The PDK used here is ASAP7 with modified .lib files: the timing, capacitance and power values were changed, while the .lef, .gds and wire RC files are unchanged. All results below are for the modified .lib, and differ from what the original PDK gives.

===== src/rtl/clock_pkg.sv =====
// Shared definitions for the clock-setting controller.
//
// Contents:
//   state_e        FSM states: RUN, SET_HH, SET_MM, SET_SS, COMMIT
//   HH_MAX/MM_MAX/SS_MAX  largest legal value of each time field
//   BLANK_HH/MM/SS bit positions of each display pair in blank_mask
//   isSetState()   true for the three field-edit states
package clock_pkg;

  typedef enum logic [2:0] {
    ST_RUN    = 3'd0,
    ST_SET_HH = 3'd1,
    ST_SET_MM = 3'd2,
    ST_SET_SS = 3'd3,
    ST_COMMIT = 3'd4
  } state_e;

  localparam logic [4:0] HH_MAX = 5'd23;
  localparam logic [5:0] MM_MAX = 6'd59;
  localparam logic [5:0] SS_MAX = 6'd59;

  localparam int BLANK_HH = 2;
  localparam int BLANK_MM = 1;
  localparam int BLANK_SS = 0;

  function automatic logic isSetState(input state_e s);
    return (s == ST_SET_HH) || (s == ST_SET_MM) || (s == ST_SET_SS);
  endfunction

endpackage


===== src/rtl/clock_btn_debounce.sv =====
// Button conditioner: 2-flop synchronizer, level debouncer and press detector.
//
// Ports:
//   clk      in   clock, rising edge
//   reset    in   synchronous, active-low
//   btn_i    in   raw active-high button, asynchronous to clk
//   press_o  out  one-cycle pulse on a rising edge of the debounced level
//
// Parameter:
//   DEBOUNCE_CYCLES  consecutive equal synchronized samples needed before a
//                    new level is accepted
module clock_btn_debounce #(
  parameter int DEBOUNCE_CYCLES = 1_000_000
) (
  input  logic clk,
  input  logic reset,
  input  logic btn_i,
  output logic press_o
);

  localparam int CW = $clog2(DEBOUNCE_CYCLES + 1);
  localparam logic [CW-1:0] CNT_LAST = CW'(DEBOUNCE_CYCLES - 1);

  logic          sync1_q, sync2_q;
  logic [CW-1:0] cnt_q, cnt_d;
  logic          level_q, level_d;
  logic          armed_q, armed_d;
  logic          press_q, press_d;

  // The synchronizer flops are deliberately left out of reset so that they
  // keep tracking the real pin level while reset is held; this is what lets
  // the arming logic see a button that is held through reset release.
  always_ff @(posedge clk) begin
    sync1_q <= btn_i;
    sync2_q <= sync1_q;
  end

  // Count consecutive samples that disagree with the accepted level and flip
  // the accepted level once enough have been seen. A press is only reported
  // once the synchronized input has been observed low after reset (armed),
  // so a button held through reset needs a release and a fresh press.
  always_comb begin
    cnt_d   = cnt_q;
    level_d = level_q;
    armed_d = armed_q | ~sync2_q;
    press_d = 1'b0;
    if (sync2_q == level_q) begin
      cnt_d = '0;
    end else if (cnt_q == CNT_LAST) begin
      cnt_d   = '0;
      level_d = sync2_q;
      press_d = sync2_q & armed_q;
    end else begin
      cnt_d = cnt_q + CW'(1);
    end
  end

  // Debouncer state registers.
  always_ff @(posedge clk) begin
    if (!reset) begin
      cnt_q   <= '0;
      level_q <= 1'b0;
      armed_q <= 1'b0;
      press_q <= 1'b0;
    end else begin
      cnt_q   <= cnt_d;
      level_q <= level_d;
      armed_q <= armed_d;
      press_q <= press_d;
    end
  end

  assign press_o = press_q;

endmodule


===== src/rtl/clock_set_ctrl.sv =====
// Clock-setting controller: lets a user stop the timekeeping counter, edit
// hours, minutes and seconds with a mode and an increment button, and load
// the edited time back into the counter.
//
// Ports:
//   clk, reset              clock (rising edge), synchronous active-low reset
//   btn_mode, btn_inc       raw active-high buttons, asynchronous
//   tick_1hz                one-cycle pulse per second
//   cur_hh/cur_mm/cur_ss    current time from the counter (5/6/6 bits)
//   run_en                  1 = counter may advance
//   load, load_ack          load request / acknowledge handshake
//   set_hh/set_mm/set_ss    edit values (5/6/6 bits, binary)
//   blank_mask              {HH, MM, SS}; 1 blanks that display pair
//
// Configuration macro:
//   CLOCK_SET_TIMEOUT_EN    abandon an edit after TIMEOUT_S idle seconds
module clock_set_ctrl
  import clock_pkg::*;
#(
  parameter int DEBOUNCE_CYCLES   = 1_000_000,
  parameter int BLINK_HALF_CYCLES = 12_500_000,
  parameter int TIMEOUT_S         = 10
) (
  input  logic       clk,
  input  logic       reset,
  input  logic       btn_mode,
  input  logic       btn_inc,
  input  logic       tick_1hz,
  input  logic [4:0] cur_hh,
  input  logic [5:0] cur_mm,
  input  logic [5:0] cur_ss,
  output logic       run_en,
  output logic       load,
  input  logic       load_ack,
  output logic [4:0] set_hh,
  output logic [5:0] set_mm,
  output logic [5:0] set_ss,
  output logic [2:0] blank_mask
);

  localparam int BW = $clog2(BLINK_HALF_CYCLES + 1);
  localparam logic [BW-1:0] BLINK_LAST = BW'(BLINK_HALF_CYCLES - 1);

  logic modePress, incPress, incTaken;

  state_e        state_q, state_d;
  logic          runEn_q, runEn_d;
  logic          load_q, load_d;
  logic [4:0]    setHh_q, setHh_d;
  logic [5:0]    setMm_q, setMm_d;
  logic [5:0]    setSs_q, setSs_d;
  logic [2:0]    blankMask_q, blankMask_d;
  logic [BW-1:0] blinkCnt_q, blinkCnt_d;
  logic          blinkPhase_q, blinkPhase_d;

`ifdef CLOCK_SET_TIMEOUT_EN
  localparam int TW = $clog2(TIMEOUT_S + 1);
  localparam logic [TW-1:0] TIMEOUT_LAST = TW'(TIMEOUT_S - 1);
  logic [TW-1:0] timeoutCnt_q, timeoutCnt_d;
`else
  logic unusedCfg;
  assign unusedCfg = tick_1hz ^ (TIMEOUT_S != 0);
`endif

  clock_btn_debounce #(.DEBOUNCE_CYCLES(DEBOUNCE_CYCLES)) uModeBtn (
    .clk     (clk),
    .reset   (reset),
    .btn_i   (btn_mode),
    .press_o (modePress)
  );

  clock_btn_debounce #(.DEBOUNCE_CYCLES(DEBOUNCE_CYCLES)) uIncBtn (
    .clk     (clk),
    .reset   (reset),
    .btn_i   (btn_inc),
    .press_o (incPress)
  );

  // Next-state logic for the edit FSM, the blink generator and the optional
  // idle timeout. Every output is computed here from the next state so it
  // can be registered alongside the state itself.
  always_comb begin
    state_d  = state_q;
    runEn_d  = runEn_q;
    load_d   = load_q;
    setHh_d  = setHh_q;
    setMm_d  = setMm_q;
    setSs_d  = setSs_q;
    incTaken = 1'b0;

    // Mode is checked first in every edit state so a simultaneous inc press
    // is dropped rather than applied to the field being left.
    case (state_q)
      ST_RUN: begin
        runEn_d = 1'b1;
        load_d  = 1'b0;
        if (modePress) begin
          state_d = ST_SET_HH;
          runEn_d = 1'b0;
          setHh_d = cur_hh;
          setMm_d = cur_mm;
          setSs_d = cur_ss;
        end
      end
      ST_SET_HH: begin
        runEn_d = 1'b0;
        load_d  = 1'b0;
        if (modePress) begin
          state_d = ST_SET_MM;
        end else if (incPress) begin
          setHh_d  = (setHh_q == HH_MAX) ? '0 : setHh_q + 5'd1;
          incTaken = 1'b1;
        end
      end
      ST_SET_MM: begin
        runEn_d = 1'b0;
        load_d  = 1'b0;
        if (modePress) begin
          state_d = ST_SET_SS;
        end else if (incPress) begin
          setMm_d  = (setMm_q == MM_MAX) ? '0 : setMm_q + 6'd1;
          incTaken = 1'b1;
        end
      end
      ST_SET_SS: begin
        runEn_d = 1'b0;
        load_d  = 1'b0;
        if (modePress) begin
          state_d = ST_COMMIT;
          load_d  = 1'b1;
        end else if (incPress) begin
          setSs_d  = (setSs_q == SS_MAX) ? '0 : setSs_q + 6'd1;
          incTaken = 1'b1;
        end
      end
      ST_COMMIT: begin
        runEn_d = 1'b0;
        load_d  = 1'b1;
        if (load_ack) begin
          state_d = ST_RUN;
          load_d  = 1'b0;
          runEn_d = 1'b1;
        end
      end
      default: begin
        state_d = ST_RUN;
        runEn_d = 1'b1;
        load_d  = 1'b0;
      end
    endcase

`ifdef CLOCK_SET_TIMEOUT_EN
    // Idle seconds are counted only while editing; any press restarts the
    // count, and the last tick abandons the edit without a load.
    timeoutCnt_d = '0;
    if (isSetState(state_q)) begin
      if (modePress || incPress) begin
        timeoutCnt_d = '0;
      end else if (tick_1hz) begin
        if (timeoutCnt_q == TIMEOUT_LAST) begin
          state_d = ST_RUN;
          runEn_d = 1'b1;
          load_d  = 1'b0;
        end else begin
          timeoutCnt_d = timeoutCnt_q + TW'(1);
        end
      end else begin
        timeoutCnt_d = timeoutCnt_q;
      end
    end
`endif

    // The blink restarts visible on every state change and every accepted
    // increment so the user always sees the new value immediately.
    if (!isSetState(state_d) || (state_d != state_q) || incTaken) begin
      blinkCnt_d   = '0;
      blinkPhase_d = 1'b0;
    end else if (blinkCnt_q == BLINK_LAST) begin
      blinkCnt_d   = '0;
      blinkPhase_d = ~blinkPhase_q;
    end else begin
      blinkCnt_d   = blinkCnt_q + BW'(1);
      blinkPhase_d = blinkPhase_q;
    end

    blankMask_d = '0;
    case (state_d)
      ST_SET_HH: blankMask_d[BLANK_HH] = blinkPhase_d;
      ST_SET_MM: blankMask_d[BLANK_MM] = blinkPhase_d;
      ST_SET_SS: blankMask_d[BLANK_SS] = blinkPhase_d;
      default:   blankMask_d = '0;
    endcase
  end

  // State and registered outputs. Reset drops any edit in progress,
  // including a pending load.
  always_ff @(posedge clk) begin
    if (!reset) begin
      state_q      <= ST_RUN;
      runEn_q      <= 1'b1;
      load_q       <= 1'b0;
      setHh_q      <= '0;
      setMm_q      <= '0;
      setSs_q      <= '0;
      blankMask_q  <= '0;
      blinkCnt_q   <= '0;
      blinkPhase_q <= 1'b0;
`ifdef CLOCK_SET_TIMEOUT_EN
      timeoutCnt_q <= '0;
`endif
    end else begin
      state_q      <= state_d;
      runEn_q      <= runEn_d;
      load_q       <= load_d;
      setHh_q      <= setHh_d;
      setMm_q      <= setMm_d;
      setSs_q      <= setSs_d;
      blankMask_q  <= blankMask_d;
      blinkCnt_q   <= blinkCnt_d;
      blinkPhase_q <= blinkPhase_d;
`ifdef CLOCK_SET_TIMEOUT_EN
      timeoutCnt_q <= timeoutCnt_d;
`endif
    end
  end

  assign run_en     = runEn_q;
  assign load       = load_q;
  assign set_hh     = setHh_q;
  assign set_mm     = setMm_q;
  assign set_ss     = setSs_q;
  assign blank_mask = blankMask_q;

endmodule

===== config.mk =====
export PLATFORM = asap7
export DESIGN_NAME = clock_set_ctrl
export DESIGN_NICKNAME = d
export VERILOG_FILES = /design/src/rtl/clock_pkg.sv /design/src/rtl/clock_btn_debounce.sv /design/src/rtl/clock_set_ctrl.sv
export SDC_FILE = /design/constraint.sdc
export NUM_CORES = 1
export LEC_CHECK = 0
export BC_NLDM_LIB_FILES = /design/modified/asap7sc7p5t_AO_RVT_FF_nldm_211120.lib /design/modified/asap7sc7p5t_INVBUF_RVT_FF_nldm_220122.lib /design/modified/asap7sc7p5t_OA_RVT_FF_nldm_211120.lib /design/modified/asap7sc7p5t_SIMPLE_RVT_FF_nldm_211120.lib /design/modified/asap7sc7p5t_SEQ_RVT_FF_nldm_220123.lib
export BUFFER_PORTS_ARGS = -buffer_cell BUFx2_ASAP7_75t_R
export CORE_MARGIN = 3
export CORE_UTILIZATION = 30
export CORNER = BC
export DETAILED_ROUTE_END_ITERATION = 10
export GPL_ROUTABILITY_DRIVEN = 0
export MAX_ROUTING_LAYER = M5
export SYNTH_ARGS = -nofsm -noshare
export SYNTH_HDL_FRONTEND = slang
export SYNTH_HIERARCHICAL = 1
export SYNTH_MINIMUM_KEEP_SIZE = 0
export SYNTH_SLANG_ARGS = --single-unit
export TNS_END_PERCENT = 1

===== constraint.sdc =====
# times in ps, capacitances in fF
create_clock -name clk -period 290 [get_ports clk]
set_clock_uncertainty 20 [all_clocks]
set_input_delay 14.5 -clock clk [delete_from_list [all_inputs] [get_ports clk]]
set_output_delay 14.5 -clock clk [all_outputs]
set_load 0.5 [all_outputs]

===== asap7_excerpts/config.mk =====
# Excerpt of asap7/config.mk
# A value set with ?= is a default, which the design's own settings replace.
export DONT_USE_CELLS          = *x1p*_ASAP7* *xp*_ASAP7*
export DONT_USE_CELLS          += SDF* ICG*
export IO_PLACER_H             ?= M4
export IO_PLACER_V             ?= M5
export MIN_ROUTING_LAYER       ?= M2
export MIN_CLK_ROUTING_LAYER   ?= M4
export MAX_ROUTING_LAYER       ?= M7

===== asap7_excerpts/tech.lef =====
# Excerpt of asap7/lef/asap7_tech_1x_201209.lef
LAYER M1
  TYPE ROUTING ;
  DIRECTION VERTICAL ;
  PITCH 0.036 ;
  WIDTH 0.018 ;
END M1
LAYER M2
  TYPE ROUTING ;
  DIRECTION HORIZONTAL ;
  WIDTH 0.018 ;
  PITCH 0.045 0.036 ;
END M2
LAYER M3
  TYPE ROUTING ;
  DIRECTION VERTICAL ;
  PITCH 0.036 ;
  WIDTH 0.018 ;
END M3
LAYER M4
  TYPE ROUTING ;
  DIRECTION HORIZONTAL ;
  PITCH 0.048 ;
  WIDTH 0.024 ;
END M4
LAYER M5
  TYPE ROUTING ;
  DIRECTION VERTICAL ;
  PITCH 0.048 ;
  WIDTH 0.024 ;
END M5
LAYER M6
  TYPE ROUTING ;
  DIRECTION HORIZONTAL ;
  PITCH 0.064 ;
  WIDTH 0.032 ;
END M6
LAYER M7
  TYPE ROUTING ;
  DIRECTION VERTICAL ;
  PITCH 0.064 ;
  WIDTH 0.032 ;
  TYPE ROUTING ;
  DIRECTION VERTICAL ;
END M7
# Excerpt of asap7/lef/asap7sc7p5t_28_R_1x_220121a.lef
SITE asap7sc7p5t
  CLASS CORE ;
  SIZE 0.054 BY 0.270 ;
END asap7sc7p5t

===== asap7_excerpts/setRC.tcl =====
# Excerpt of asap7/setRC.tcl
# kohm/um and fF/um, for estimates until the routed wires are extracted.
set_layer_rc -layer M2 -resistance 4.62311E-02 -capacitance 1.84542E-01
set_layer_rc -layer M3 -resistance 3.63251E-02 -capacitance 1.53955E-01
set_layer_rc -layer M4 -resistance 2.03083E-02 -capacitance 1.89434E-01
set_layer_rc -layer M5 -resistance 1.93005E-02 -capacitance 1.71593E-01
set_layer_rc -layer M6 -resistance 1.18619E-02 -capacitance 1.76146E-01
set_layer_rc -layer M7 -resistance 1.25311E-02 -capacitance 1.47030E-01
set_wire_rc -signal -resistance 3.23151E-02 -capacitance 1.73323E-01
set_wire_rc -clock -resistance 5.13971E-02 -capacitance 1.44549E-01

===== asap7_excerpts/modified/cells.lib =====
/* Modified .lib (not the original ASAP7 values) */
/* An excerpt, not the whole library; the values are the modified ones that the flow read. It holds,
   for a selection of cell families, the type with the most instances after synthesis (run 1). It
   also covers part of the worst setup path after layout (run 1). Delay tables are given for some
   arcs of that path, cut to the rows and columns near its slews and loads. Of an arc's conditions,
   only those that set its delay on the path are kept. Further tables are examples, with their first
   few index points only. All files have the units and conditions of the first. Everything else is
   left out. */
/* /design/modified/asap7sc7p5t_AO_RVT_FF_nldm_211120.lib (modified) */
library (asap7sc7p5t_AO_RVT_FF_nldm_211120) {
  delay_model : table_lookup;
  capacitive_load_unit (1,ff);
  leakage_power_unit : "1pW";
  time_unit : "1ps";
  voltage_unit : "1V";
  nom_voltage : 0.77;
  lu_table_template (delay_template_7x7_x1) {
    variable_1 : input_net_transition;
    variable_2 : total_output_net_capacitance;
  }
  cell (AO21x1_ASAP7_75t_R) {
    area : 0.08748;
    leakage_power () {
      value : 95.9577;
    }
    pin (Y) {
      direction : output;
      function : "(A1 * A2) + (B)";
      max_capacitance : 46.08;
      timing () {
        related_pin : "A1";
        timing_sense : positive_unate;
        timing_type : combinational;
        cell_rise (delay_template_7x7_x1) {
          index_1 ("5, 10, 20");
          index_2 ("0.72, 1.44, 2.88");
          values ( \
            "6.76803, 8.01658, 10.2529", \
            "7.24993, 8.50053, 10.7339", \
            "8.04782, 9.32129, 11.5784" \
          );
        }
      }
    }
    pin (A1) {
      direction : input;
      capacitance : 0.663409;
    }
    pin (A2) {
      direction : input;
      capacitance : 0.678565;
    }
    pin (B) {
      direction : input;
      capacitance : 0.678875;
    }
  }
}
/* /design/modified/asap7sc7p5t_INVBUF_RVT_FF_nldm_220122.lib (modified) */
library (asap7sc7p5t_INVBUF_RVT_FF_nldm_211120) {
  lu_table_template (delay_template_7x7_x1) {
    variable_1 : input_net_transition;
    variable_2 : total_output_net_capacitance;
  }
  cell (BUFx2_ASAP7_75t_R) {
    area : 0.0729;
    leakage_power () {
      value : 78.2807;
    }
    pin (Y) {
      direction : output;
      function : "A";
      max_capacitance : 92.16;
      timing () {
        related_pin : "A";
        timing_sense : positive_unate;
        timing_type : combinational;
        cell_rise (delay_template_7x7_x1) {
          index_1 ("5, 10");
          index_2 ("1.44, 2.88");
          values ( \
            "12.063, 14.2371", \
            "13.5125, 15.681" \
          );
        }
      }
    }
    pin (A) {
      direction : input;
      capacitance : 0.542419;
    }
  }
  cell (INVx1_ASAP7_75t_R) {
    area : 0.04374;
    leakage_power () {
      value : 30.0069;
    }
    pin (Y) {
      direction : output;
      function : "!A";
      max_capacitance : 46.08;
      timing () {
        related_pin : "A";
        timing_sense : negative_unate;
        timing_type : combinational;
        cell_rise (delay_template_7x7_x1) {
          index_1 ("5, 10");
          index_2 ("0.72, 1.44");
          values ( \
            "3.14032, 4.33438", \
            "4.03397, 5.35117" \
          );
        }
      }
    }
    pin (A) {
      direction : input;
      capacitance : 0.834134;
    }
  }
}
/* /design/modified/asap7sc7p5t_OA_RVT_FF_nldm_211120.lib (modified) */
library (asap7sc7p5t_OA_RVT_FF_nldm_211120) {
  lu_table_template (delay_template_7x7_x1) {
    variable_1 : input_net_transition;
    variable_2 : total_output_net_capacitance;
  }
  cell (OA211x2_ASAP7_75t_R) {
    area : 0.11664;
    pin (Y) {
      direction : output;
      function : "(A1 * B * C) + (A2 * B * C)";
      max_capacitance : 92.16;
      timing () {
        related_pin : "C";
        timing_sense : positive_unate;
        timing_type : combinational;
        when : "(A1 * A2 * B)";
        cell_fall (delay_template_7x7_x1) {
          index_1 ("40, 80, 160");
          index_2 ("1.44, 2.88");
          values ( \
            "39.8269, 42.81", \
            "52.1271, 55.301", \
            "69.9834, 73.4752" \
          );
        }
      }
    }
    pin (A1) {
      direction : input;
      capacitance : 0.757632;
    }
    pin (A2) {
      direction : input;
      capacitance : 0.798587;
    }
    pin (B) {
      direction : input;
      capacitance : 0.611824;
    }
    pin (C) {
      direction : input;
      capacitance : 0.626165;
    }
  }
  cell (OA31x2_ASAP7_75t_R) {
    area : 0.2187;
    pin (Y) {
      direction : output;
      function : "(A1 * B1) + (A2 * B1) + (A3 * B1)";
      max_capacitance : 92.16;
      timing () {
        related_pin : "A1";
        timing_sense : positive_unate;
        timing_type : combinational;
        cell_fall (delay_template_7x7_x1) {
          index_1 ("5, 10, 20");
          index_2 ("11.52, 23.04, 46.08");
          values ( \
            "31.8633, 45.7901, 73.1278", \
            "32.8173, 46.7483, 74.095", \
            "34.4682, 48.3991, 75.7149" \
          );
        }
      }
    }
    pin (A1) {
      direction : input;
      capacitance : 1.3676;
    }
    pin (A2) {
      direction : input;
      capacitance : 1.37363;
    }
    pin (A3) {
      direction : input;
      capacitance : 1.62217;
    }
    pin (B1) {
      direction : input;
      capacitance : 0.77863;
    }
  }
  cell (OAI21x1_ASAP7_75t_R) {
    area : 0.11664;
    leakage_power () {
      value : 79.6699;
    }
    pin (Y) {
      direction : output;
      function : "(!A1 * !A2) + (!B)";
      max_capacitance : 46.08;
    }
    pin (A1) {
      direction : input;
      capacitance : 1.73489;
    }
    pin (A2) {
      direction : input;
      capacitance : 1.51049;
    }
    pin (B) {
      direction : input;
      capacitance : 1.93045;
    }
  }
}
/* /design/modified/asap7sc7p5t_SIMPLE_RVT_FF_nldm_211120.lib (modified) */
library (asap7sc7p5t_SIMPLE_RVT_FF_nldm_250407) {
  lu_table_template (delay_template_7x7) {
    variable_1 : input_net_transition;
    variable_2 : total_output_net_capacitance;
  }
  power_lut_template (power_template_7x7) {
    variable_1 : input_transition_time;
    variable_2 : total_output_net_capacitance;
  }
  cell (AND3x1_ASAP7_75t_R) {
    area : 0.08748;
    cell_leakage_power : 36.1101;
    leakage_power () {
      value : 36.1101;
    }
    pin (Y) {
      direction : output;
      function : "(A * B * C)";
      max_capacitance : 46.08;
      timing () {
        related_pin : "A";
        timing_sense : positive_unate;
        timing_type : combinational;
        cell_rise (delay_template_7x7) {
          index_1 ("5, 10");
          index_2 ("0.72, 1.44");
          values ( \
            "9.13961, 10.625", \
            "9.86824, 11.3454" \
          );
        }
      }
      internal_power () {
        related_pin : "C";
        rise_power (power_template_7x7) {
          index_1 ("5, 10");
          index_2 ("0.72, 1.44");
          values ( \
            "0.351261, 0.3608", \
            "0.340904, 0.35034" \
          );
        }
      }
    }
    pin (A) {
      direction : input;
      capacitance : 0.875451;
    }
    pin (B) {
      direction : input;
      capacitance : 0.820679;
    }
    pin (C) {
      direction : input;
      capacitance : 0.864859;
    }
  }
  cell (NAND2x1_ASAP7_75t_R) {
    area : 0.08748;
    cell_leakage_power : 74.4833;
    leakage_power () {
      value : 74.4833;
    }
    pin (Y) {
      direction : output;
      function : "(!A) + (!B)";
      max_capacitance : 46.08;
      timing () {
        related_pin : "A";
        timing_sense : negative_unate;
        timing_type : combinational;
        cell_rise (delay_template_7x7) {
          index_1 ("5, 10");
          index_2 ("0.72, 1.44");
          values ( \
            "7.21209, 9.0742", \
            "8.7364, 10.6096" \
          );
        }
      }
      internal_power () {
        related_pin : "B";
        rise_power (power_template_7x7) {
          index_1 ("5, 10");
          index_2 ("0.72, 1.44");
          values ( \
            "0.300431, 0.328468", \
            "0.274011, 0.298336" \
          );
        }
      }
    }
    pin (A) {
      direction : input;
      capacitance : 1.23004;
    }
    pin (B) {
      direction : input;
      capacitance : 1.23183;
    }
  }
  cell (NOR2x1_ASAP7_75t_R) {
    area : 0.08748;
    cell_leakage_power : 56.8824;
    leakage_power () {
      value : 56.8824;
    }
    pin (Y) {
      direction : output;
      function : "(!A * !B)";
      max_capacitance : 46.08;
      timing () {
        related_pin : "A";
        timing_sense : negative_unate;
        timing_type : combinational;
        cell_rise (delay_template_7x7) {
          index_1 ("5, 10");
          index_2 ("0.72, 1.44, 2.88");
          values ( \
            "7.13901, 9.12662, 13.0141", \
            "8.42133, 10.4724, 14.3794" \
          );
        }
      }
    }
    pin (A) {
      direction : input;
      capacitance : 1.19838;
    }
    pin (B) {
      direction : input;
      capacitance : 1.21461;
    }
  }
  cell (OR2x2_ASAP7_75t_R) {
    area : 0.08748;
    pin (Y) {
      direction : output;
      function : "(A) + (B)";
      max_capacitance : 92.16;
      timing () {
        related_pin : "B";
        timing_sense : positive_unate;
        timing_type : combinational;
        cell_fall (delay_template_7x7) {
          index_1 ("20, 40, 80");
          index_2 ("5.76, 11.52");
          values ( \
            "19.6501, 24.8576", \
            "23.0882, 28.3693", \
            "27.8366, 33.1523" \
          );
        }
      }
    }
    pin (A) {
      direction : input;
      capacitance : 0.62579;
    }
    pin (B) {
      direction : input;
      capacitance : 0.623526;
    }
  }
  cell (OR3x1_ASAP7_75t_R) {
    area : 0.08748;
    cell_leakage_power : 53.1489;
    leakage_power () {
      value : 53.1489;
    }
    pin (Y) {
      direction : output;
      function : "(A) + (B) + (C)";
      max_capacitance : 46.08;
    }
    pin (A) {
      direction : input;
      capacitance : 0.712528;
    }
    pin (B) {
      direction : input;
      capacitance : 0.668374;
    }
    pin (C) {
      direction : input;
      capacitance : 0.704432;
    }
  }
  cell (OR5x1_ASAP7_75t_R) {
    area : 0.11664;
    pin (Y) {
      direction : output;
      function : "(A) + (B) + (C) + (D) + (E)";
      max_capacitance : 46.08;
      timing () {
        related_pin : "A";
        timing_sense : positive_unate;
        timing_type : combinational;
        cell_fall (delay_template_7x7) {
          index_1 ("20, 40, 80");
          index_2 ("11.52, 23.04");
          values ( \
            "43.1063, 62.7633", \
            "46.7979, 66.4327", \
            "52.4667, 72.2462" \
          );
        }
      }
    }
    pin (A) {
      direction : input;
      capacitance : 0.618401;
    }
    pin (B) {
      direction : input;
      capacitance : 0.569501;
    }
    pin (C) {
      direction : input;
      capacitance : 0.567317;
    }
    pin (D) {
      direction : input;
      capacitance : 0.567759;
    }
    pin (E) {
      direction : input;
      capacitance : 0.612197;
    }
  }
  cell (XOR2x2_ASAP7_75t_R) {
    area : 0.16038;
    cell_leakage_power : 91.4776;
    leakage_power () {
      value : 91.4776;
    }
    pin (Y) {
      direction : output;
      function : "(A * !B) + (!A * B)";
      max_capacitance : 92.16;
      timing () {
        related_pin : "A";
        timing_sense : non_unate;
        timing_type : combinational;
        cell_rise (delay_template_7x7) {
          index_1 ("5, 10, 20");
          index_2 ("1.44, 2.88, 5.76");
          values ( \
            "13.1437, 14.6147, 17.1188", \
            "13.9786, 15.452, 17.9556", \
            "15.4306, 16.9052, 19.4104" \
          );
        }
      }
    }
    pin (A) {
      direction : input;
      capacitance : 1.42403;
    }
    pin (B) {
      direction : input;
      capacitance : 1.54689;
    }
  }
}
/* /design/modified/asap7sc7p5t_SEQ_RVT_FF_nldm_220123.lib (modified) */
library (asap7sc7p5t_SEQ_RVT_FF_nldm_220123) {
  lu_table_template (delay_template_7x7) {
    variable_1 : input_net_transition;
    variable_2 : total_output_net_capacitance;
  }
  power_lut_template (passive_power_template_7x1) {
    variable_1 : input_transition_time;
  }
  cell (DFFHQNx1_ASAP7_75t_R) {
    area : 0.2916;
    leakage_power () {
      value : 158.233;
    }
    pin (QN) {
      direction : output;
      function : "IQN";
      max_capacitance : 46.08;
      timing () {
        related_pin : "CLK";
        timing_sense : non_unate;
        timing_type : rising_edge;
        cell_fall (delay_template_7x7) {
          index_1 ("20, 40");
          index_2 ("2.88, 5.76, 11.52");
          values ( \
            "25.1927, 30.0667, 38.203", \
            "27.3486, 32.2226, 40.3531" \
          );
        }
      }
    }
    pin (CLK) {
      direction : input;
      capacitance : 0.636852;
      internal_power () {
        when : "(!D * !QN)";
        fall_power (passive_power_template_7x1) {
          index_1 ("5, 10");
          values ( \
            "0.627747, 0.62268" \
          );
        }
      }
    }
    pin (D) {
      direction : input;
      capacitance : 0.758047;
    }
    ff (IQN,IQNN) {
      clocked_on : "CLK";
      next_state : "!D";
    }
  }
}

# results with the modified .lib
======== Word level (Yosys, flattened, before mapping) ========
Index checks and enable logic that the tools add are counted.
Widths: inputs -> output; s select.
word-level totals
  output and inout port bits .............. 22
  memories kept ........................... 0
  latch bits .............................. 0
  memory bits (writable) .................. 0
  flip-flop bits (word level) ............. 100
  bits in read-only memories .............. 0
cells by class
  equality and inequality tests ........... 23
  divide/modulo/power cells ............... 0
  reduce and logical (&&, ||, !) cells .... 23
  mux-type cells .......................... 32
  bitwise logic cells ..................... 12
  magnitude comparators ................... 0
  multiply operators ...................... 0
  shifts and indexed selects .............. 0
  add/sub/neg operators ................... 6
operators with widths
  kind                   count
  $mux 6                 8
  $add 20x1->20 const B  2
  $eq 20x20->1 const B   2
  $add 24x1->24 const B  1
  $eq 24x24->1 const B   1
  $pmux 6 s2             2
  $mux 5                 4
  $reduce_or 3->1        6
  $mux 3                 5
  $pmux 3 s5             1
  $add 6x1->6 const B    2
  $eq 3x2->1 const B     4
  $eq 6x6->1 const B     2
  $reduce_and 4->1       3
  $pmux 5 s2             1
  $reduce_and 2->1       5
  $mux 1                 9
  $ne 2x1->1 const B     4
  $not 1->1              8
  $eq 3x1->1 const B     2
  $ne 2x2->1 const B     3
  $reduce_bool 2->1      3
  $add 5x1->5 const B    1
  $eq 5x5->1 const B     1
  other kinds (10)       16

======== Depth between registers and ports, before layout ========
Gate-level depths: netlist (run 1).
  word-level depth ........................ 9
  gate-level depth with buffers ........... 8
  depth with buffers taken out ............ 6

======== By module ========
Netlist (run 1), hierarchy kept.
by module, submodules not included
  module              area an instance (sq um)  seq. area each (sq um)  cells an instance  times used
  clock_set_ctrl      38.724                    14.580                  317                1
  clock_btn_debounce  16.330                    7.290                   119                2

======== Worst setup path before layout (run 1) ========
No wires, ideal clock.
  path kind ............................... register to register
  from .................................... register blinkCnt_q[0]
  to ...................................... register blinkCnt_q[12]
  arrival ................................. 160.9 ps
  cell stages (with the launch flop) ...... 9
  library setup time ...................... 8.2 ps
  path slack .............................. 101.0 ps
  buffers on the path ..................... 3
  data required time ...................... 261.8 ps
  cells stage by stage .................... DFFHQNx1 BUFx6f OR5x1 BUFx6f OR5x2 BUFx6f OR4x1 NAND2x1 AND3x2
between the ends
  cells in the longest elaborated chain, start to end .. 2
ends and longest elaborated chain
  what                                                                   line                   RTL
  from (decl)                                                            clock_set_ctrl.sv:53   logic [BW-1:0] blinkCnt_q, blinkCnt_d;
  from (signal assigned)                                                 clock_set_ctrl.sv:219  blinkCnt_q <= blinkCnt_d;
  parallel branches: the longest is 2 deep, another holds $add 24x1->24  -
Several ways; the timed one is not identified.
A chain may end at the register's enable or synchronous reset.

======== Worst setup path in the final report (run 1) ========
  from .................................... register uModeBtn.cnt_q[0]
  to ...................................... register uModeBtn.cnt_q[8]
between the ends
  cells in the longest elaborated chain, start to end .. 2
ends and longest elaborated chain
  what                                                                   line                      RTL
  from (decl)                                                            clock_btn_debounce.sv:25  logic [CW-1:0] cnt_q, cnt_d;
  from (signal assigned)                                                 clock_btn_debounce.sv:66  cnt_q <= cnt_d;
  parallel branches: the longest is 2 deep, another holds $add 20x1->20  -
Several ways; the timed one is not identified.

======== Cells and area after synthesis (run 1), for the excerpt's cell types ========
cells by type
  library cell                   count  area (sq um)
  DFFHQNx1                       100    29.160
  AND3x1                         63     5.511
  INVx1                          59     2.581
  NAND2x1                        49     4.287
  OR3x1                          37     3.237
  BUFx2                          22     1.604
  AO21x1                         20     1.750
  OAI21x1                        18     2.100
  OA211x2                        16     1.866
  OR2x2                          16     1.400
  OR5x1                          12     1.400
  XOR2x2                         9      1.443
  NOR2x1                         7      0.612
  OA31x2                         2      0.437
  types not in the excerpt (18)  125    13.997
  total                          555    71.384

======== Worst setup path after layout (run 1), arc by arc ========
Extracted parasitics: loads include the wires, and delays are computed at the effective capacitance, not at the whole load.
start of the path
  path kind ............................... register to register
  launch clock arrival .................... 47.3 ps
arcs
  library cell  pins       edges         wire delay to the input (ps)  input slew (ps)  fanout  load (fF)  arc delay (ps)  arrival at the output (ps)
  DFFHQNx1      CLK to QN  rise to fall  0.0                           24.6             5       5.72       30.3            77.6
  OR5x1         A to Y     fall to fall  0.2                           21.5             13      13.16      45.0            122.9
  OR2x2         B to Y     fall to fall  1.4                           55.4             5       6.35       25.3            149.6
  OA31x2        A1 to Y    fall to fall  0.2                           15.6             18      17.42      37.2            187.0
  OA211x2       C to Y     fall to fall  3.3                           55.8             1       0.88       43.5            233.8
at the end point
  arrival ................................. 233.9 ps
  data required time ...................... 315.4 ps
  path slack .............................. 81.5 ps

# results with the modified .lib
==> flow_metrics.py, run 1 <==
metrics = {
    "routing": {
        "highest_layer": "M5",
        "wl_m3_um": 634,
        "wl_m4_um": 63,
        "via_per_inst": 6.61,
        "first_iter_violations": 77,
        "num_vias": 5044,
        "wirelength_um": 1300,
        "wl_m2_um": 560,
        "wl_per_cell_um": 1.71,
        "firstDrtPassIters": 3,
        "ant_nets": 0,
        "drc": 0,
    },
    "setup_path": {
        "r2r_slack_ps": 82,
        "crit_chain": "OR5x1 > OR2x2 > OA31x2 > OA211x2",
        "start_kind": "flip-flop",
        "reg2reg_from": "uModeBtn/cnt_q[0]$_SDFF_PP0_",
        "critPathSlowestCell": "OR5x1",
        "endpoint_kind": "flip-flop",
        "reg2reg_depth": 4,
        "crit_fanout": 18,
        "critPathTopFamily": "compound AO/OA/AOI/OAI gates",
        "path_buf_inv": 0,
        "slowest_delay_ps": 45,
        "timing.rr.end": "uModeBtn/cnt_q[8]$_SDFF_PP0_",
        "critical_path_required_ps": 315,
        "cp_data_arrival_time_ps": 234,
        "crit_type": "reg2reg",
    },
    "power": {
        "p_per_area_nw_per_um2": 9610,
        "power.switching_mw": 0.245,
        "ir_worst_vdd_mv": 3.56,
        "switching_share_pct": 31.1,
        "p_leak_nw": 44.2,
        "combPwrFrac_pct": 5.4,
        "sequentialPowerShare_pct": 57.0,
        "pwr-share-clk_pct": 37.7,
        "intPower_mw": 0.542,
    },
    "timing": {
        "timing.hold.ws_ps": 1.60,
        "fin_crit_ps": 208,
        "worst_pin_slew_ps": 82.0,
        "rsz0062_at_grt": "no",
        "finalHoldViolCount": 0,
        "max_freq_mhz": 4800,
        "slew_violations": 0,
        "max_slew_margin_pct": 74.4,
        "tns_ps": 0,
        "setup_viol": 0,
        "min_period_over_period_pct": 71.9,
    },
    "floorplan": {
        "core_area_sq_um": 233,
        "initial_utilization_pct": 30.7,
        "pin_count": 45,
        "die_y_um": 21.4,
        "die_x_um": 21.4,
        "die-area_sq_um": 459,
        "row_count": 56,
    },
    "synth": {
        "synth-seq-cells": 100,
        "syn-num-nets": 578,
        "syn_inst": 555,
        "ys_seq_area_share_pct": 40.8,
        "yosysUniqueCellTypes": 32,
        "syn_area_per_cell_sq_um": 0.129,
        "syn_area_sq_um": 71.4,
        "ys_warn_count": 34,
    },
    "min_path": {
        "hold_depth": 5,
        "hold_end": "set_hh[0]$_SDFFE_PN0P_",
        "hp-class": "in2reg",
        "hp-start": "cur_hh[0]",
    },
    "cells_and_area": {
        "drive_gt1_share_pct": 36.3,
        "antennaDiodeCount": 0,
        "nFillCells": 1083,
        "syn_to_final_growth_pct": 14.7,
        "nets": 670,
        "layout_common_cells": "111 x BUFx2, 100 x DFFHQNx1, 63 x AND3x1",
        "layout_commonest_cell": "BUFx2",
    },
    "place": {
        "port-buffer-count": 43,
        "dp_hpwl_um": 946,
    },
    "grt": {
        "grt_overflow": 0,
        "grt_max_degree": 34,
        "first_global_vias": 4878,
        "grt_pass1_wl_um": 2210,
        "track_usage_pct": 4.49,
    },
    "clocking": {
        "clockBufferDepth": 2,
        "cts_setup_buffers": 0,
        "htree_num_levels": 3,
        "cts_root_buffer": "BUFx4",
        "insertion_delay_ps": 48,
        "ctsHoldBuffers": 68,
        "cts_resized": 0,
        "clock-sinks": 100,
        "cts_buffers": 9,
        "cts_tree": "built",
        "clkTransAtPathRegs_ps": 25,
    },
    "run": {
        "drv_cap": 0,
    },
    "run_status": {
        "status": "completed",
    },
}
==> final cells by class <==
class | instances | area (sq um) | area share (%)
flip-flops and latches | 100 | 29.2 | 35.6
inverters | 59 | 2.58 | 3.15
repair buffers | 112 | 8.18 | 9.99
clock inverters | 6 | 0.816 | 0.997
multi-input cells | 365 | 37.0 | 45.1
well taps | 112 | 3.27 | 3.99
clock buffers | 9 | 0.919 | 1.12
==> flip-flops by register name, indices dropped and copies added (netlist names), 3 cells and up <==
name	flops
uModeBtn/cnt_q	20
set_ss	6
set_hh	5
blank_mask	3
uIncBtn/cnt_q	20
set_mm	6
state_q	3
blinkCnt_q	24
==> cell usage after synthesis <==
library cell | count | area [sq um]
AO22x1 | 1 | 0.131
AOI21x1 | 2 | 0.233
AO32x1 | 5 | 0.583
DFFHQNx1 | 100 | 29.2
BUFx6f | 5 | 0.729
XNOR2x2 | 3 | 0.481
AND5x1 | 3 | 0.350
OAI21x1 | 18 | 2.10
NOR2x1 | 7 | 0.612
AND2x2 | 35 | 3.06
BUFx3 | 4 | 0.350
OA21x2 | 18 | 1.84
OR3x2 | 1 | 0.102
AND4x1 | 4 | 0.408
AO221x1 | 2 | 0.292
AOI221x1 | 1 | 0.204
OA31x2 | 2 | 0.437
AO31x2 | 6 | 1.40
OR5x2 | 1 | 0.131
AND3x1 | 63 | 5.51
OR3x1 | 37 | 3.24
OA211x2 | 16 | 1.87
XOR2x2 | 9 | 1.44
AO21x1 | 20 | 1.75
NAND2x1 | 49 | 4.29
NOR3x1 | 4 | 0.642
OR2x2 | 16 | 1.40
BUFx2 | 22 | 1.60
OR5x1 | 12 | 1.40
OR4x1 | 28 | 2.86
AND3x2 | 2 | 0.204
INVx1 | 59 | 2.58
==> through the flow <==
stage	setup WS, ps	cells	power [mW]	instance area [sq um]	utilization, %
CTS	81.7	763	0.792	81.9	35.2
global route	76.5	763	0.809	81.9	35.2
floorplan	101	555	0.487	71.4	-
finish	81.5	763	0.787	81.9	35.2
global placement	83.0	680	0.494	75.2	32.3
detailed placement	81.6	680	0.494	75.2	32.3
==> metal layers <==
metal	global-route usage, %	vias up
M1	-	2112
M2	7.98	2732
M3	6.73	154
M4	1.14	46
M5	0.872	0
M6	-	0
M7	-	-
==> worst min-delay path: cells and delay by family <==
family,cells,cell delay (ps)
AO/OA/AOI/OAI,2,29
buffers and inverters,3,33
==> power by group through the flow <==
stage / registers [mW] / logic (mW) / clock network (mW)
2_1_floorplan: 0.465 / 0.0217 / 0
3_3_place_gp: 0.466 / 0.0273 / 0
3_5_place_dp: 0.466 / 0.0274 / 0
4_1_cts: 0.448 / 0.0421 / 0.302
5_1_grt: 0.448 / 0.0442 / 0.316
6_report: 0.448 / 0.0421 / 0.296
==> worst max path at each step <==
stage / start / to / slack (ps) / cells past startpoint
after CTS: uModeBtn/cnt_q[0]$_SDFF_PP0_ / uModeBtn/cnt_q[8]$_SDFF_PP0_ / 82 / 4
after global placement: uModeBtn/cnt_q[0]$_SDFF_PP0_ / uModeBtn/cnt_q[15]$_SDFF_PP0_ / 83 / 4
after detailed placement: uIncBtn/cnt_q[0]$_SDFF_PP0_ / uIncBtn/cnt_q[15]$_SDFF_PP0_ / 82 / 4
final: uModeBtn/cnt_q[0]$_SDFF_PP0_ / uModeBtn/cnt_q[8]$_SDFF_PP0_ / 82 / 4
after floorplan: blinkCnt_q[0]$_SDFF_PP0_ / blinkCnt_q[12]$_SDFF_PP0_ / 101 / 8
after global routing: uModeBtn/cnt_q[2]$_SDFF_PP0_ / uModeBtn/cnt_q[15]$_SDFF_PP0_ / 77 / 4
==> kinds of logic (layout without fill, tap and decap cells) <==
kind of cell	count (synthesis)	in the layout	synth area share, %
simple gates	262	262	33.9
flops	100	100	40.8
compound gates	91	91	15.2
buf+inv	90	186	7.37
xor+xnor	12	12	2.70
Note: power is estimated with default switching activity, not from simulation.
==> inputs of run 2 (changes only) <==
- ABC_AREA: default -> 1
- clock period: 290 -> 200 ps (I/O delays scaled with it)
# results with the modified .lib
==> run 2 against run 1 <==
Critical path depth increased by 5. Sequential power is 45% higher. Final cell count increased by 29%. Power up 51%. Routed wire length rose by 16%. Die area rose by 15%. Register-to-register slack lost 49 ps. Non-clock buffer count is 33 higher. Sequential share of layout area fell by 6.7 points. Combinational power rose by 73%. Maximum frequency grew 25%. Via count grew 14%. Critical path type unchanged. Critical endpoint is now set_hh[4]$_SDFFE_PN0P_.
==> flow_metrics.py, run 2 <==
metrics = {
    "floorplan": {
        "row_count": 61,
        "die_y_um": 23.0,
        "die-area_sq_um": 528,
        "die_x_um": 23.0,
        "initial_utilization_pct": 31.1,
        "core_area_sq_um": 278,
        "pin_count": 45,
    },
    "grt": {
        "grt_pass1_wl_um": 2520,
        "grt_max_degree": 17,
        "grt_overflow": 0,
        "track_usage_pct": 4.56,
        "first_global_vias": 5494,
    },
    "setup_path": {
        "crit_type": "reg2reg",
        "slowest_delay_ps": 32,
        "critical_path_required_ps": 228,
        "critPathTopFamily": "buffers and inverters",
        "cpMostUsedCell": "BUFx2",
        "cp_data_arrival_time_ps": 195,
        "critPathSlowestCell": "DFFHQNx1",
        "crit_fanout": 7,
        "crit_chain": "INVx2 > AND3x1 > INVx1 > AO32x1 > BUFx2 > AO21x1 > BUFx2 > AND2x2 > BUFx2",
        "path_buf_inv": 5,
        "start_kind": "flip-flop",
        "endpoint_kind": "flip-flop",
    },
    "power": {
        "switching_share_pct": 29.7,
        "combPwrFrac_pct": 6.1,
        "intPower_mw": 0.833,
        "ir_worst_vdd_mv": 3.88,
        "power.switching_mw": 0.352,
        "sequentialPowerShare_pct": 54.8,
        "pwr-share-clk_pct": 39.1,
        "p_per_area_nw_per_um2": 11800,
        "p_leak_nw": 56.4,
    },
    "synth": {
        "ys_top_cells_by_count": "138 x INVx1, 125 x AND2x2, 100 x DFFHQNx1",
        "syn_area_per_cell_sq_um": 0.121,
        "synth.top_cell.area_share_pct": 33.7,
        "synth-seq-cells": 100,
        "yosysTopAreaCell": "DFFHQNx1",
        "ys_seq_area_share_pct": 33.7,
        "synth_most_common_cell": "INVx1",
        "synth_area_leaders": "DFFHQNx1 34%, AND2x2 13%, AND3x1 7.9%",
        "synth-main-ff-cell": "DFFHQNx1",
        "syn_inst": 714,
        "syn_area_sq_um": 86.5,
        "ys_warn_count": 34,
        "yosysUniqueCellTypes": 31,
        "synth-async-reset-ratio_pct": 0,
        "syn-num-nets": 737,
    },
    "timing": {
        "fin_ws_ps": 33.0,
        "min_period_over_period_pct": 83.5,
        "tns_ps": 0,
        "worst_pin_slew_ps": 76.3,
        "slew_violations": 0,
        "max_slew_margin_pct": 76.1,
        "rsz0062_at_grt": "no",
        "max_freq_mhz": 5990,
        "finalHoldViolCount": 0,
        "setup_viol": 0,
        "fin_crit_ps": 167,
    },
    "cells_and_area": {
        "largest_register": "blinkCnt_q",
        "layout_common_cells": "143 x BUFx2, 138 x INVx1, 125 x AND2x2",
        "antennaDiodeCount": 0,
        "largest_reg_flops": 24,
        "drive_gt1_share_pct": 43.0,
        "layout_commonest_cell": "BUFx2",
        "largestRegisters": "blinkCnt_q: 24 flops, uIncBtn/cnt_q: 20 flops, uModeBtn/cnt_q: 20 flops",
        "nets": 882,
        "syn_to_final_growth_pct": 16.6,
    },
    "min_path": {
        "hp-class": "in2reg",
    },
    "clocking": {
        "cts_tree": "built",
        "cts_setup_buffers": 0,
        "htree_num_levels": 3,
        "clkTransAtPathRegs_ps": 26,
        "clockBufferDepth": 2,
        "cts_root_buffer": "BUFx4",
        "cts_buffers": 9,
        "clock-sinks": 100,
        "insertion_delay_ps": 50,
    },
    "run": {
        "drv_cap": 0,
    },
    "run_status": {
        "status": "completed",
    },
    "routing": {
        "num_vias": 5769,
        "firstDrtPassIters": 4,
        "wl_per_cell_um": 1.53,
        "drc": 0,
        "first_iter_violations": 72,
        "ant_nets": 0,
        "wirelength_um": 1510,
        "via_per_inst": 5.86,
    },
    "place": {
        "dp_slack_ps": 47.6,
        "port-buffer-count": 43,
        "dp_hpwl_um": 1130,
    },
}
[run 2: cell count changes after synthesis, sizes merged, moves of 20 or more]
cell,before,now
AND2,35,148
AND3,65,92
AO21,20,47
AOI21,2,45
AOI211,0,23
BUF,31,11
INV,59,153
NAND2,49,20
OR3,38,1
OR4,28,0
[run 2: cells by family (layout without fill, tap and decap cells)]
group | after synthesis | after routing | share of synthesized area [%]
simple gates | 297 | 297 | 33.7
buf+inv | 164 | 313 | 10.0
compound gates | 131 | 131 | 18.4
flops | 100 | 100 | 33.7
xor+xnor | 22 | 22 | 4.08
[run 2: path summary, 6_finish.rpt]
| kind | from | endpoint | cells after the start | slack (ps) |
|---|---|---|---|---|
| worst max register to register | state_q[0]$_SDFF_PN0_ | set_hh[4]$_SDFFE_PN0P_ | 9 | 33 |
| worst min register to register | set_mm[5]$_SDFFE_PN0P_ | set_mm[5]$_SDFFE_PN0P_ | 1 | 3 |
| worst min-delay path | cur_hh[2] | set_hh[2]$_SDFFE_PN0P_ | 7 | 2 |
| worst max-delay path | state_q[0]$_SDFF_PN0_ | set_hh[4]$_SDFFE_PN0P_ | 9 | 33 |
[run 2: cell type report]
cell class | count | area, sq um
Fill cell | 1377 | 178
Timing Repair Buffer | 145 | 10.6
Clock buffer | 11 | 1.39
Inverter | 153 | 6.91
Tap cell | 122 | 3.56
Clock inverter | 4 | 0.598
Sequential cell | 100 | 29.2
Multi-Input combinational cell | 450 | 48.6
[run 2: metrics by stage]
step | total power, mW | instances | utilization (%) | hold slack, ps | cell area (sq um)
3_3_place_gp | 0.721 | 870 | 32.9 | -4.61 | 91.6
6_report | 1.19 | 985 | 36.2 | 1.73 | 101
5_1_grt | 1.22 | 985 | 36.2 | 0.469 | 101
3_5_place_dp | 0.721 | 870 | 32.9 | -4.48 | 91.6
2_1_floorplan | 0.710 | 714 | - | -15.1 | 86.5
4_1_cts | 1.20 | 985 | 36.2 | 0.571 | 101
[run 2: worst min-delay path, delay by kind of cell]
family | cells | cell delay (ps)
buffers and inverters | 4 | 44
AOI/OAI and AO/OA | 2 | 17
and+or+nand+nor | 1 | 7
[run 2: what timing repair did]
action,in CTS,in global routing
resized for setup,0,0
hold buffers,100,0
endpoints found under the hold margin,54,0
[run 2: layer usage]
layer	routed length [um]	track usage (%)	vias to the layer above	part of all wire, %
M6	0	-	0	0
M1	-	-	2585	-
M4	71	1.08	15	4.7
M5	30	0.716	0	2.0
M7	0	-	-	0
M3	672	6.58	149	45
M2	732	8.62	3020	49
[run 2: power by group through the flow]
stage | combinational [mW] | sequential [mW] | clock (mW)
final | 0.0727 | 0.649 | 0.463
after detailed placement | 0.0451 | 0.676 | 0
after global placement | 0.0453 | 0.676 | 0
after global routing | 0.0769 | 0.650 | 0.492
after CTS | 0.0731 | 0.649 | 0.475
after floorplan | 0.0351 | 0.675 | 0
==> inputs of run 3 (changes only) <==
- clock period: 200 -> 170 ps (I/O delays scaled with it)
# results with the modified .lib
==> run 3 against run 2 <==
Critical path depth stayed put. Maximum frequency up 4.2%. Worst hold slack better by 1.4 ps. Via count down 0.35%. Clock-buffer cell count is 1 lower. Final area about the same. Sequential power up 18%. Global-route usage about the same. Sequential share of layout area barely moved. Final cell count grew 0.41%. Power rose by 19%. Highest routed layer unchanged.
==> flow_metrics.py, run 3 (same netlist as run 2, synthesis figures left out) <==
metrics = {
    "run_status": {
        "status": "completed",
    },
    "cells_and_area": {
        "nets": 885,
        "layout_common_cells": "144 x BUFx2, 138 x INVx1, 125 x AND2x2",
        "layout_commonest_cell": "BUFx2",
        "largest_register": "blinkCnt_q",
        "syn_to_final_growth_pct": 16.7,
        "antennaDiodeCount": 0,
        "largest_reg_flops": 24,
        "drive_gt1_share_pct": 43.3,
        "finalCoreUtilization_pct": 36.3,
        "largestRegisters": "blinkCnt_q: 24 flops, uIncBtn/cnt_q: 20 flops, uModeBtn/cnt_q: 20 flops",
    },
    "routing": {
        "drc": 0,
        "via_per_inst": 5.81,
        "wirelength_um": 1510,
        "highest_layer": "M5",
        "num_vias": 5749,
        "firstDrtPassIters": 4,
        "first_iter_violations": 84,
        "wl_m3_um": 678,
        "ant_nets": 0,
        "wl_per_cell_um": 1.53,
        "wl_m2_um": 734,
        "wl_m4_um": 66,
    },
    "grt": {
        "grt_pass1_wl_um": 2540,
        "grt_max_degree": 19,
        "track_usage_pct": 4.60,
        "first_global_vias": 5555,
        "grt_overflow": 0,
    },
    "floorplan": {
        "core_area_sq_um": 278,
        "die-area_sq_um": 528,
        "pin_count": 45,
        "initial_utilization_pct": 31.1,
        "row_count": 61,
        "die_y_um": 23.0,
        "die_x_um": 23.0,
    },
    "place": {
        "port-buffer-count": 43,
        "dp_slack_ps": 26.9,
        "dp_hpwl_um": 1150,
    },
    "setup_path": {
        "timing.rr.end": "set_ss[1]$_SDFFE_PN0P_",
        "reg2reg_depth": 9,
        "reg2reg_from": "state_q[1]$_SDFF_PN0_",
        "critical_path_required_ps": 196,
        "crit_fanout": 7,
        "r2r_slack_ps": 10,
        "crit_type": "reg2reg",
        "cp_data_arrival_time_ps": 186,
        "endpoint_kind": "flip-flop",
        "start_kind": "flip-flop",
    },
    "clocking": {
        "cts_root_buffer": "BUFx4",
        "cts_tree": "built",
        "htree_num_levels": 3,
        "cts_buffers": 9,
        "clockBufferDepth": 2,
        "insertion_delay_ps": 51,
        "clock-sinks": 100,
        "clkTransAtPathRegs_ps": 26,
    },
    "timing": {
        "fin_ws_ps": 9.76,
        "min_period_over_period_pct": 94.3,
        "max_freq_mhz": 6240,
        "max_slew_margin_pct": 77.0,
        "tns_ps": 0,
        "rsz0062_at_grt": "no",
        "finalHoldViolCount": 0,
        "setup_viol": 0,
        "slew_violations": 0,
        "worst_pin_slew_ps": 73.5,
        "fin_crit_ps": 160,
    },
    "power": {
        "p_per_area_nw_per_um2": 14000,
        "ir_worst_vdd_mv": 5.96,
        "p_leak_nw": 56.6,
        "power_mw": 1.41,
    },
    "min_path": {
        "hold_depth": 1,
        "hp-class": "reg2reg",
        "hold_end": "set_mm[5]$_SDFFE_PN0P_",
        "hp-start": "set_mm[5]$_SDFFE_PN0P_",
    },
    "run": {
        "drv_cap": 0,
    },
}
## run 3: changes by cell type in the layout (fill, tap and decap cells not counted)
cell          change
CKINVDCx5p33      -1
BUFx12            -1
BUFx3             +2
INVx5             -1
INVx4             +3
INVx2             -1
INVx8             +2
BUFx2             +1
## run 3: per-stage QoR
stage / hold slack (ps) / area (sq um) / instances
finish: 3.15 / 101 / 989
global route: 2.59 / 101 / 989
CTS: 2.03 / 101 / 989
floorplan: -16.6 / 86.5 / 714
global placement: -6.09 / 91.8 / 872
detailed placement: -6.12 / 91.8 / 872
## run 3: per-layer routing
| metal | GRT usage [%] | vias to the layer above |
|---|---|---|
| M5 | 0.858 | 0 |
| M7 | - | - |
| M2 | 8.68 | 3003 |
| M4 | 1.09 | 22 |
| M1 | - | 2592 |
| M3 | 6.57 | 132 |
| M6 | - | 0 |
## run 3: area by class of cell
class | instances | area (sq um)
clock buffer | 10 | 1.15
clock inverter | 6 | 0.671
fill | 1383 | 177
inverter | 153 | 6.91
multi-input combinational | 450 | 48.6
sequential | 100 | 29.2
tap | 122 | 3.56
timing repair buffer | 148 | 10.8
## run 3: timing repair
action	4_1_cts	5_1_grt
gates resized for setup	0	0
setup buffers	0	0
hold endpoints to repair	87	0
hold buffers	101	0
## run 3: where the power goes
| group | total, mW | internal (mW) | switching, mW |
|---|---|---|---|
| registers | 0.764 | 0.759 | 0.00460 |
| logic | 0.0868 | 0.0447 | 0.0420 |
| clock network | 0.562 | 0.159 | 0.403 |
## run 3: worst max path at each step
stage                             startpoint                   endpoint  slack [ps]  cells after the start
finish                 state_q[1]$_SDFF_PN0_     set_ss[1]$_SDFFE_PN0P_          10                      9
global route           state_q[0]$_SDFF_PN0_     set_ss[1]$_SDFFE_PN0P_           5                      9
CTS                    state_q[0]$_SDFF_PN0_     set_ss[1]$_SDFFE_PN0P_          11                      9
detailed placement  blinkCnt_q[0]$_SDFF_PP0_  blinkCnt_q[18]$_SDFF_PP0_          27                      7
global placement    blinkCnt_q[0]$_SDFF_PP0_  blinkCnt_q[18]$_SDFF_PP0_          27                      7
floorplan              state_q[0]$_SDFF_PN0_   blinkCnt_q[9]$_SDFF_PP0_          29                      7
## run 3: worst max-delay path: stages (launching register included)
cell,delay (ps)
DFFHQNx1,32
INVx2,12
AND3x2,19
NOR2x1,8
BUFx2,13
AO21x1,8
BUFx2,12
NAND2x1,8
AND3x1,10
BUFx2,11
